**config.mk**
```make
export PLATFORM = ihp-sg13g2
export DESIGN_NAME = conv1x1_oc_scheduler
export DESIGN_NICKNAME = d
export VERILOG_FILES = /design/src/rtl/conv1x1_oc_scheduler.sv
export SDC_FILE = /design/constraint.sdc
export NUM_CORES = 1
export LEC_CHECK = 0
export BUFFER_PORTS_ARGS = -buffer_cell sg13g2_buf_4
export CORE_MARGIN = 20
export CORE_UTILIZATION = 50
export CTS_BUF_LIST = sg13g2_buf_4 sg13g2_buf_8
export DETAILED_ROUTE_END_ITERATION = 12
export PLACE_DENSITY_LB_ADDON = 0.1
export REMOVE_ABC_BUFFERS = 1
export SYNTH_ARGS = -nofsm -noshare
export SYNTH_HDL_FRONTEND = slang
export SYNTH_SLANG_ARGS = --single-unit
```
**constraint.sdc**
```tcl
create_clock -name sys_clk -period 3.2 [get_ports sys_clk]
set_clock_uncertainty 0.2 [all_clocks]
set_input_delay 0.32 -clock sys_clk [delete_from_list [all_inputs] [get_ports sys_clk]]
set_output_delay 0.32 -clock sys_clk [all_outputs]
set_load 0.01 [all_outputs]
```
**src/rtl/conv1x1_oc_scheduler.sv**
```systemverilog
// Output-channel sequencer for the 1x1 convolution datapath: weight/bias table, frame requests, pixel forwarding.
// Optional drain watchdog enabled by defining SCHED_TIMEOUT_EN.
module conv1x1_oc_scheduler #(
    parameter int DATA_W  = 16,
    parameter int MAX_OC  = 8,
    parameter int OC_W    = 3,
    parameter int TIMEOUT = 1024
) (
    input  logic                     sys_clk,
    input  logic                     sys_rst,
    input  logic                     cfg_we,
    input  logic [OC_W-1:0]          cfg_addr,
    input  logic signed [DATA_W-1:0] cfg_weight,
    input  logic signed [DATA_W-1:0] cfg_bias,
    input  logic                     start,
    input  logic [OC_W:0]            num_oc,
    input  logic [8:0]               image_size,
    output logic                     src_frame_start,
    output logic                     src_ready,
    input  logic                     src_data_valid,
    input  logic signed [DATA_W-1:0] src_data,
    output logic                     pe_data_valid,
    output logic signed [DATA_W-1:0] pe_data,
    output logic signed [DATA_W-1:0] pe_weight,
    output logic signed [DATA_W-1:0] pe_bias,
    input  logic                     pe_frame_valid,
    output logic [OC_W-1:0]          oc_index,
    output logic                     busy,
    output logic                     done,
    output logic                     err
);

    typedef enum logic [2:0] {IDLE, LOAD, STREAM, DRAIN, NEXT, FIN} state_t;

    state_t state, state_n;

    logic signed [DATA_W-1:0] w_tab [MAX_OC];
    logic signed [DATA_W-1:0] b_tab [MAX_OC];

    logic [OC_W:0] num_oc_r;
    logic [17:0]   total;
    logic [17:0]   count;
    logic          accept;
    logic          last_beat;
    logic          start_bad;
    logic          last_oc;
    logic          drain_exit;

`ifdef SCHED_TIMEOUT_EN
    localparam int TCW = $clog2(TIMEOUT + 1);
    logic [TCW-1:0] tcnt;
    logic           timed_out;
    assign timed_out  = (tcnt == TCW'(TIMEOUT - 1));
    assign drain_exit = pe_frame_valid | timed_out;
`else
    assign drain_exit = pe_frame_valid;
`endif

    assign accept    = src_data_valid & src_ready;
    assign last_beat = accept && (count == total - 18'd1);
    assign start_bad = (num_oc == '0) || (32'(num_oc) > MAX_OC) || (image_size == '0);
    assign last_oc   = ({1'b0, oc_index} == num_oc_r - 1'b1);

    // Table is deliberately not reset; writes only land while idle.
    always_ff @(posedge sys_clk) begin
        if (!sys_rst && cfg_we && state == IDLE && 32'(cfg_addr) < MAX_OC) begin
            w_tab[cfg_addr] <= cfg_weight;
            b_tab[cfg_addr] <= cfg_bias;
        end
    end

    always_comb begin
        state_n = state;
        case (state)
            IDLE:    if (start) state_n = start_bad ? FIN : LOAD;
            LOAD:    state_n = STREAM;
            STREAM:  if (last_beat) state_n = DRAIN;
            DRAIN:   if (drain_exit) state_n = NEXT;
            NEXT:    state_n = last_oc ? FIN : LOAD;
            FIN:     state_n = IDLE;
            default: state_n = IDLE;
        endcase
    end

    always_ff @(posedge sys_clk) begin
        if (sys_rst) begin
            state           <= IDLE;
            src_frame_start <= 1'b0;
            src_ready       <= 1'b0;
            pe_data_valid   <= 1'b0;
            pe_data         <= '0;
            pe_weight       <= '0;
            pe_bias         <= '0;
            oc_index        <= '0;
            busy            <= 1'b0;
            done            <= 1'b0;
            err             <= 1'b0;
            num_oc_r        <= '0;
            total           <= '0;
            count           <= '0;
`ifdef SCHED_TIMEOUT_EN
            tcnt            <= '0;
`endif
        end else begin
            state           <= state_n;
            // LOAD lasts one cycle, so entering it is exactly the frame request pulse.
            src_frame_start <= (state_n == LOAD);
            done            <= (state == FIN);
            pe_data_valid   <= accept;
            if (accept) pe_data <= src_data;
            case (state)
                IDLE: begin
                    if (start) begin
                        num_oc_r <= num_oc;
                        total    <= 18'(image_size) * 18'(image_size);
                        oc_index <= '0;
                        err      <= start_bad;
                        busy     <= !start_bad;
                    end
                end
                LOAD: begin
                    pe_weight <= w_tab[oc_index];
                    pe_bias   <= b_tab[oc_index];
                    count     <= '0;
                    src_ready <= 1'b1;
                end
                STREAM: begin
                    if (accept) begin
                        count <= count + 18'd1;
                        if (last_beat) src_ready <= 1'b0;
                    end
`ifdef SCHED_TIMEOUT_EN
                    if (last_beat) tcnt <= '0;
`endif
                end
                DRAIN: begin
`ifdef SCHED_TIMEOUT_EN
                    tcnt <= tcnt + 1'b1;
                    if (timed_out && !pe_frame_valid) err <= 1'b1;
`endif
                end
                NEXT: begin
                    if (!last_oc) oc_index <= oc_index + 1'b1;
                end
                FIN: busy <= 1'b0;
                default: ;
            endcase
        end
    end

endmodule

```
**ihp-sg13g2_excerpts/config.mk**
```make
# Some lines of ihp-sg13g2/config.mk
# The design's config.mk overrides what is set with ?=.
export DONT_USE_CELLS += \
sg13g2_lgcp_1 \
sg13g2_sighold \
sg13g2_slgcp_1 \
sg13g2_dfrbp_2
export MIN_ROUTING_LAYER    ?= Metal2
export MAX_ROUTING_LAYER    ?= Metal5
```
**ihp-sg13g2_excerpts/tech.lef**
```lef
# Some lines of ihp-sg13g2/lef/sg13g2_tech.lef
LAYER Metal2
  TYPE ROUTING ;
  DIRECTION VERTICAL ;
  PITCH 0.48 ;
  WIDTH 0.20 ;
END Metal2
LAYER Metal3
  TYPE ROUTING ;
  DIRECTION HORIZONTAL ;
  PITCH 0.42 ;
  WIDTH 0.20 ;
END Metal3
LAYER Metal4
  TYPE ROUTING ;
  DIRECTION VERTICAL ;
  PITCH 0.48 ;
  WIDTH 0.20 ;
END Metal4
LAYER Metal5
  TYPE ROUTING ;
  DIRECTION HORIZONTAL ;
  PITCH 0.42 ;
  WIDTH 0.20 ;
END Metal5
# Some lines of ihp-sg13g2/lef/sg13g2_stdcell.lef
SITE CoreSite
  CLASS CORE ;
  SIZE 0.48 BY 3.78 ;
END CoreSite
```
**ihp-sg13g2_excerpts/setRC.tcl**
```tcl
# Some lines of ihp-sg13g2/setRC.tcl
# kohm/um and pF/um, for estimates until the routed wires are extracted.
set_layer_rc -layer Metal2 -resistance 2.53519E-03 -capacitance 1.69121E-04
set_layer_rc -layer Metal3 -resistance 1.54329E-03 -capacitance 1.82832E-04
set_layer_rc -layer Metal4 -resistance 6.31424E-04 -capacitance 1.66454E-04
set_layer_rc -layer Metal5 -resistance 6.84051E-04 -capacitance 8.57431E-05
set_wire_rc -signal -resistance 2.07259E-03 -capacitance 1.73072E-04
set_wire_rc -clock -resistance 2.48603E-03 -capacitance 1.44812E-04
```
**ihp-sg13g2_excerpts/cells.lib**
```liberty
/* Excerpt of the cell library that the flow read, with its values unchanged. Cells: for some kinds
   of gate, the type with the most total area after synthesis. It also covers part of the worst
   setup path after layout. Delay tables are given for some arcs of that path. Further tables are
   examples, with their first few index points only. Everything else is left out. */
/* ihp-sg13g2/lib/sg13g2_stdcell_typ_1p20V_25C.lib */
library (sg13g2_stdcell_typ_1p20V_25C) {
  delay_model : table_lookup;
  capacitive_load_unit (1,pf);
  leakage_power_unit : "1pW";
  time_unit : "1ns";
  voltage_unit : "1V";
  input_threshold_pct_fall : 50;
  input_threshold_pct_rise : 50;
  nom_temperature : 25;
  nom_voltage : 1.2;
  output_threshold_pct_fall : 50;
  output_threshold_pct_rise : 50;
  slew_lower_threshold_pct_fall : 20;
  slew_lower_threshold_pct_rise : 20;
  slew_upper_threshold_pct_fall : 80;
  slew_upper_threshold_pct_rise : 80;
  operating_conditions (sg13g2_stdcell_typ_1p20V_25C) {
    process : 1;
    temperature : 25;
    voltage : 1.2;
  }
  power_lut_template (POWER_7x7ds1) {
    variable_1 : input_transition_time;
    variable_2 : total_output_net_capacitance;
  }
  lu_table_template (TIMING_DELAY_7x7ds1) {
    variable_1 : input_net_transition;
    variable_2 : total_output_net_capacitance;
  }
  power_lut_template (passive_POWER_7x1ds1) {
    variable_1 : input_transition_time;
  }
  cell (sg13g2_buf_1) {
    area : 7.2576;
    cell_leakage_power : 110.317;
    pin (X) {
      direction : "output";
      function : "A";
    }
    pin (A) {
      direction : "input";
      capacitance : 0.00226339;
      rise_capacitance : 0.00229273;
      fall_capacitance : 0.00223405;
    }
  }
  cell (sg13g2_dfrbpq_1) {
    area : 48.9888;
    cell_leakage_power : 510.516;
    pin (Q) {
      direction : "output";
      function : "IQ";
    }
    pin (CLK) {
      direction : "input";
      capacitance : 0.00276968;
      rise_capacitance : 0.00296935;
      fall_capacitance : 0.00253673;
      internal_power () {
        rise_power (passive_POWER_7x1ds1) {
          index_1 ("0.0186, 0.0966");
          values ( \
            "0.0110468, 0.0106605" \
          );
        }
      }
    }
    pin (D) {
      direction : "input";
      capacitance : 0.00141962;
      rise_capacitance : 0.00140953;
      fall_capacitance : 0.00142972;
    }
    pin (RESET_B) {
      direction : "input";
      capacitance : 0.00508666;
      rise_capacitance : 0.00509659;
      fall_capacitance : 0.00507838;
    }
    ff (IQ,IQN) {
      clear : "RESET_B'";
      clocked_on : "CLK";
      next_state : "D";
    }
  }
  cell (sg13g2_mux2_1) {
    area : 18.144;
    cell_leakage_power : 246.339;
    pin (X) {
      direction : "output";
      function : "(!S*A0)+(S*A1)";
      internal_power () {
        related_pin : "S";
        rise_power (POWER_7x7ds1) {
          index_1 ("0.0186, 0.0966, 0.174");
          index_2 ("0.001, 0.0234");
          values ( \
            "0.00907677, 0.00945737", \
            "0.00898543, 0.00934673", \
            "0.00895423, 0.00924473" \
          );
        }
      }
    }
    pin (A0) {
      direction : "input";
      capacitance : 0.00278055;
      rise_capacitance : 0.00282301;
      fall_capacitance : 0.00273808;
    }
    pin (A1) {
      direction : "input";
      capacitance : 0.00288461;
      rise_capacitance : 0.0029269;
      fall_capacitance : 0.00284232;
    }
    pin (S) {
      direction : "input";
      capacitance : 0.00505031;
      rise_capacitance : 0.00509659;
      fall_capacitance : 0.00500403;
    }
  }
  cell (sg13g2_nand2b_2) {
    area : 14.5152;
    pin (Y) {
      direction : "output";
      function : "!(!A_N*B)";
      timing () {
        related_pin : "A_N";
        timing_sense : positive_unate;
        timing_type : combinational;
        cell_fall (TIMING_DELAY_7x7ds1) {
          index_1 ("0.0186, 0.0966, 0.174, 0.3294, 0.6408, 1.263, 2.5074");
          index_2 ("0.001, 0.0468, 0.078, 0.1296, 0.216, 0.36, 0.6");
          values ( \
            "0.0842136, 0.188233, 0.254974, 0.364938, 0.548765, 0.855287, 1.36588", \
            "0.122387, 0.226631, 0.293458, 0.40356, 0.587554, 0.894106, 1.40512", \
            "0.148539, 0.254066, 0.320917, 0.431082, 0.615266, 0.92166, 1.43262", \
            "0.18721, 0.295218, 0.362141, 0.472347, 0.656424, 0.963047, 1.47398", \
            "0.240283, 0.354225, 0.421262, 0.53126, 0.715459, 1.02227, 1.53309", \
            "0.305728, 0.43165, 0.497936, 0.608675, 0.79228, 1.09934, 1.60973", \
            "0.386684, 0.53154, 0.601177, 0.71073, 0.894434, 1.20021, 1.71059" \
          );
        }
      }
    }
    pin (A_N) {
      direction : "input";
      capacitance : 0.00219968;
      rise_capacitance : 0.00223209;
      fall_capacitance : 0.00216728;
    }
    pin (B) {
      direction : "input";
      capacitance : 0.00561566;
      rise_capacitance : 0.00570838;
      fall_capacitance : 0.00552294;
    }
  }
  cell (sg13g2_or3_1) {
    area : 12.7008;
    pin (X) {
      direction : "output";
      function : "(A+B+C)";
      timing () {
        related_pin : "C";
        timing_sense : positive_unate;
        timing_type : combinational;
        cell_fall (TIMING_DELAY_7x7ds1) {
          index_1 ("0.0186, 0.0966, 0.174, 0.3294, 0.6408, 1.263, 2.5074");
          index_2 ("0.001, 0.0234, 0.039, 0.0648, 0.108, 0.18, 0.3");
          values ( \
            "0.11264, 0.18736, 0.225768, 0.284654, 0.381402, 0.541525, 0.807811", \
            "0.141305, 0.216676, 0.254781, 0.314059, 0.410709, 0.570823, 0.837259", \
            "0.164365, 0.241043, 0.27962, 0.339115, 0.436031, 0.596188, 0.862563", \
            "0.199386, 0.278259, 0.316905, 0.37684, 0.474305, 0.634851, 0.901166", \
            "0.247848, 0.333104, 0.372336, 0.432446, 0.529649, 0.690653, 0.957826", \
            "0.310212, 0.407046, 0.448191, 0.509213, 0.606431, 0.766258, 1.0334", \
            "0.393843, 0.510343, 0.555991, 0.619816, 0.718433, 0.879112, 1.14576" \
          );
        }
      }
    }
    pin (A) {
      direction : "input";
      capacitance : 0.00259423;
      rise_capacitance : 0.00260481;
      fall_capacitance : 0.00258366;
    }
    pin (B) {
      direction : "input";
      capacitance : 0.00252763;
      rise_capacitance : 0.00256438;
      fall_capacitance : 0.00249088;
    }
    pin (C) {
      direction : "input";
      capacitance : 0.00240308;
      rise_capacitance : 0.00249939;
      fall_capacitance : 0.00230678;
    }
  }
}
```
# The excerpt's cells in the synthesized netlist
[synth_cell_usage]
columns = ["cell", "count", "total_area_um2"]
rows = [
  ["dfrbpq_1", 355, 17391.0],
  ["mux2_1", 265, 4808.2],
  ["buf_1", 167, 1212.0],
  ["or3_1", 2, 25.4],
  ["nand2b_2", 1, 14.5],
  ["other types (33)", 972, 11302.8],
  ["all cells", 1762, 34753.9],
]

# Slew, load and delay along the final worst setup path
# Loads are pin plus wire capacitance. Wire resistance can move a delay away from a plain table lookup.
[layout_launch]
path_kind = "input port to flip-flop"
input_arrival_ns = 0.3200
[layout_arcs]
columns = ["cell", "pins", "edges", "input_wire_delay_ns", "input_transition_ns", "fanout", "load_cap_pF", "arc_delay_ns", "t_out_ns"]
rows = [
  ["buf_4", "A -> X", "rise -> rise", 0.0000, 0.0001, 7, 0.0295, 0.0840, 0.4041],
  ["buf_1", "A -> X", "rise -> rise", 0.0003, 0.0440, 8, 0.0308, 0.1468, 0.5512],
  ["buf_1", "A -> X", "rise -> rise", 0.0002, 0.1310, 7, 0.0371, 0.1966, 0.7480],
  ["o21ai_1", "B1 -> Y", "rise -> fall", 0.0008, 0.1568, 1, 0.0034, 0.0739, 0.8227],
  ["and2_1", "B -> X", "fall -> fall", 0.0000, 0.0556, 1, 0.0034, 0.0845, 0.9073],
  ["a221oi_1", "C1 -> Y", "fall -> rise", 0.0000, 0.0226, 7, 0.0316, 0.2894, 1.1967],
  ["nand3_1", "A -> Y", "rise -> fall", 0.0004, 0.4450, 2, 0.0080, 0.1904, 1.3876],
  ["a22oi_1", "A2 -> Y", "fall -> rise", 0.0001, 0.1548, 1, 0.0042, 0.1258, 1.5134],
  ["a22oi_1", "A2 -> Y", "rise -> fall", 0.0000, 0.0791, 7, 0.0350, 0.2192, 1.7326],
  ["or3_1", "C -> X", "fall -> fall", 0.0017, 0.2189, 3, 0.0115, 0.2107, 1.9450],
  ["a221oi_1", "A2 -> Y", "fall -> rise", 0.0001, 0.0620, 2, 0.0086, 0.2032, 2.1483],
  ["a221oi_1", "B2 -> Y", "rise -> fall", 0.0001, 0.1710, 2, 0.0077, 0.1336, 2.2820],
  ["nand2b_2", "A_N -> Y", "fall -> fall", 0.0001, 0.1004, 3, 0.0162, 0.1582, 2.4403],
  ["mux2_1", "S -> X", "fall -> fall", 0.0002, 0.0799, 1, 0.0067, 0.1490, 2.5895],
  ["a21oi_2", "A1 -> Y", "fall -> rise", 0.0000, 0.0495, 1, 0.0021, 0.0557, 2.6452],
]
[layout_path_end]
arrival_time_ns = 2.6452
t_required_ns = 3.1857
path_slack_ns = 0.5404

==> results.py <==
metrics = {
    "floorplanning": {
        "rows": 69,
        "start_util_pct": 50.7,
        "io_pins": 127,
        "die_h_um": 304,
        "die_w_um": 304,
        "core_um2": 68600,
        "die-area_um2": 92200,
        "tap_cells": 0,
    },
    "placed_design": {
        "post-place-cells": 2175,
        "dp_hpwl_um": 47300,
        "placed_area_um2": 38200,
        "dp_worst_setup_slack_ns": 0.255,
        "routabilityCongestion": 0.528,
        "io_buffers": 126,
    },
    "cells_and_area": {
        "final_cell_mix": "dfrbpq_1, tiehi, mux2_1",
        "finalCoreUtilization_pct": 58.6,
        "nets": 2338,
        "diodes": 0,
        "fillerInstances": 3501,
        "regArea_um2": 17400,
        "multi_input_area_um2": 15200,
        "areaGrowthSynthToFinish_pct": 15.6,
        "design_area_um2": 40200,
        "drive_gt1_share_pct": 9.16,
        "stdcell_count": 2271,
    },
    "timing": {
        "setup_viol": 0,
        "fmax_mhz": 376,
        "tns_ns": 0,
        "period_share_pct": 83.1,
        "worst_slack_ns": 0.540,
        "drv_fanout": 0,
        "max-slew-margin-rel_pct": 71.7,
        "worstMarginPinSlew_ns": 0.710,
        "finalHoldViolCount": 0,
        "period_minus_slack_ns": 2.66,
        "drv_slew": 0,
        "rsz0062_at_grt": "no",
        "timing.hold.ws_ns": 0.0330,
    },
    "route": {
        "drtIter0Drc": 560,
        "drtAntennaViolNets": 0,
        "drc_errors": 0,
        "routed_wl_um": 62200,
        "vias": 13400,
        "routedWlPerCell_um": 27.4,
        "viasPerCell": 5.92,
        "dr.pass1.iters": 4,
    },
    "synth": {
        "synthTopCellsByArea": "dfrbpq_1, mux2_1, mux4_1",
        "synth_top_area_share_pct": 50.0,
        "yosys_most_used_dff": "dfrbpq_1",
        "ys_warn_count": 1,
        "yosys.cell_types.count": 38,
        "syn_inst": 1762,
        "syn_area_um2": 34800,
        "ys_seq_area_share_pct": 50.0,
        "avgSynthCellArea_um2": 19.7,
        "ys_ff_latch": 355,
        "synth_top_cell_by_area": "dfrbpq_1",
    },
    "critical_path": {
        "crit_type": "in2reg",
        "path_cells": "buf_4, buf_1, buf_1, o21ai_1, and2_1, a221oi_1, nand3_1, a22oi_1, a22oi_1, or3_1, a221oi_1, a221oi_1, nand2b_2, mux2_1, a21oi_2",
        "critical_path_buf_inv_count": 3,
        "cpMostUsedCell": "a221oi_1",
        "worstPathArrival_ns": 2.65,
        "rrSetupSlack_ns": 0.86,
        "cp.required_ns": 3.19,
        "crit_path_start_kind": "input pin",
        "cp_max_fo": 8,
        "slowest_delay_ns": 0.29,
        "cp_top_family": "compound AO/OA/AOI/OAI gates",
        "reg2reg_to": "src_ready$_SDFFE_PP0P_",
        "end_kind": "register",
        "ff2ff_path_depth": 12,
        "r2r_start": "total[0]$_SDFFE_PP0P_",
        "slowest_stage": "a221oi_1",
    },
    "power_and_ir_drop": {
        "total_leakage_power_nw": 2020,
        "power_mw": 11.7,
        "peakVddDrop_mv": 6.33,
        "power.density_nw_per_um2": 292,
    },
    "hold_path": {
        "hp-start": "cfg_weight[4]",
        "min_to": "w_tab[5][4]$_DFFE_PP_",
        "min_path_cells": 2,
        "hp-class": "in2reg",
    },
    "clock_network": {
        "ctsRootBufferMaster": "buf_8",
        "clkTransAtPathRegs_ns": 0.03,
        "cts.sinks": 355,
        "clk_latency_ns": 0.31,
        "clockBufferDepth": 3,
        "htree_levels": 3,
        "cts_inserted_buffers": 54,
        "cts_tree": "done",
        "cts_setup_buffers": 0,
    },
    "global_routing": {
        "grt_antenna_before_repair": 0,
        "grt_first_pass_wirelength_um": 96600,
        "grt_max_degree": 9,
        "grt_overflow": 0,
        "grt_usage_pct": 8.65,
        "grt_pass1_vias": 14100,
    },
    "flow_run": {
        "maxCapViolations": 0,
    },
    "run_status": {
        "status": "finished clean",
    },
}
power by group:
part	internal, mW	total [mW]	switching, mW
clock	1.34	2.45	1.11
sequential	7.27	7.61	0.334
combinational	0.997	1.68	0.684
total	9.61	11.7	2.13
Yosys cell counts (6+ instances only):
library cell	number
a21o_1	16
a21oi_1	116
a221oi_1	13
a22oi_1	24
and2_1	27
and3_1	6
buf_1	167
buf_2	14
buf_4	17
buf_8	12
dfrbpq_1	355
inv_1	22
mux2_1	265
mux4_1	64
nand2_1	148
nand2b_1	21
nand3_1	31
nand3b_1	14
nand4_1	17
nor2_1	119
nor2b_1	48
nor3_1	32
nor4_1	13
o21ai_1	90
or2_1	13
or4_1	6
xnor2_1	36
xor2_1	32
flip-flops by register name (all words and copies together), names as in the netlist, 4 cells and up:
register / count
b_tab: 128
count: 18
num_oc_r: 4
pe_bias: 16
pe_data: 16
pe_weight: 16
total: 17
w_tab: 128
layer usage:
layer   vias to the layer above  GRT usage [%]  wire (µm)
Metal1                     7137              -          -
Metal3                      230           13.8      27200
Metal2                     6064           21.5      33800
Metal5                        -              0         14
Metal4                        2         0.0508       1210
cell type report:
type                       instances  share of cell area [%]
clock inverter                     1                  0.0181
tie                              355                    6.41
timing repair buffer             310                    8.80
inverter                          25                   0.370
multi-input combinational       1167                    37.7
clock buffer                      58                    3.40
sequential                       355                    43.3
worst max path at each step:
| stage | start | to | depth (start not counted) |
|---|---|---|---|
| 3_5_place_dp | image_size[2] | total[11]$_SDFFE_PP0P_ | 17 |
| 2_1_floorplan | state[0]$_SDFF_PP0_ | count[10]$_SDFFE_PP0P_ | 8 |
| 6_report | image_size[2] | total[15]$_SDFFE_PP0P_ | 15 |
| 4_1_cts | image_size[2] | total[15]$_SDFFE_PP0P_ | 15 |
| 3_3_place_gp | image_size[2] | total[15]$_SDFFE_PP0P_ | 15 |
| 5_1_grt | image_size[2] | total[14]$_SDFFE_PP0P_ | 15 |
cells by family (layout without fill, tap and decap cells):
family | count (synthesis) | count (layout) | share of synthesized area [%]
multiplexers | 329 | 329 | 20.9
other | 1 | 355 | 0.0209
flip-flops | 355 | 355 | 50.0
AO/OA/AOI/OAI | 263 | 263 | 7.42
XOR/XNOR | 68 | 68 | 2.84
buffers and inverters | 239 | 394 | 6.33
AND/OR/NAND/NOR | 507 | 507 | 12.5
timing repair:
| action | CTS | global route |
|---|---|---|
| hold endpoints to repair | 24 | 30 |
| hold buffers | 21 | 16 |
| setup endpoints to repair | 0 | 0 |
| resized for setup | 0 | 0 |
Power figures use the tool's default switching activity.
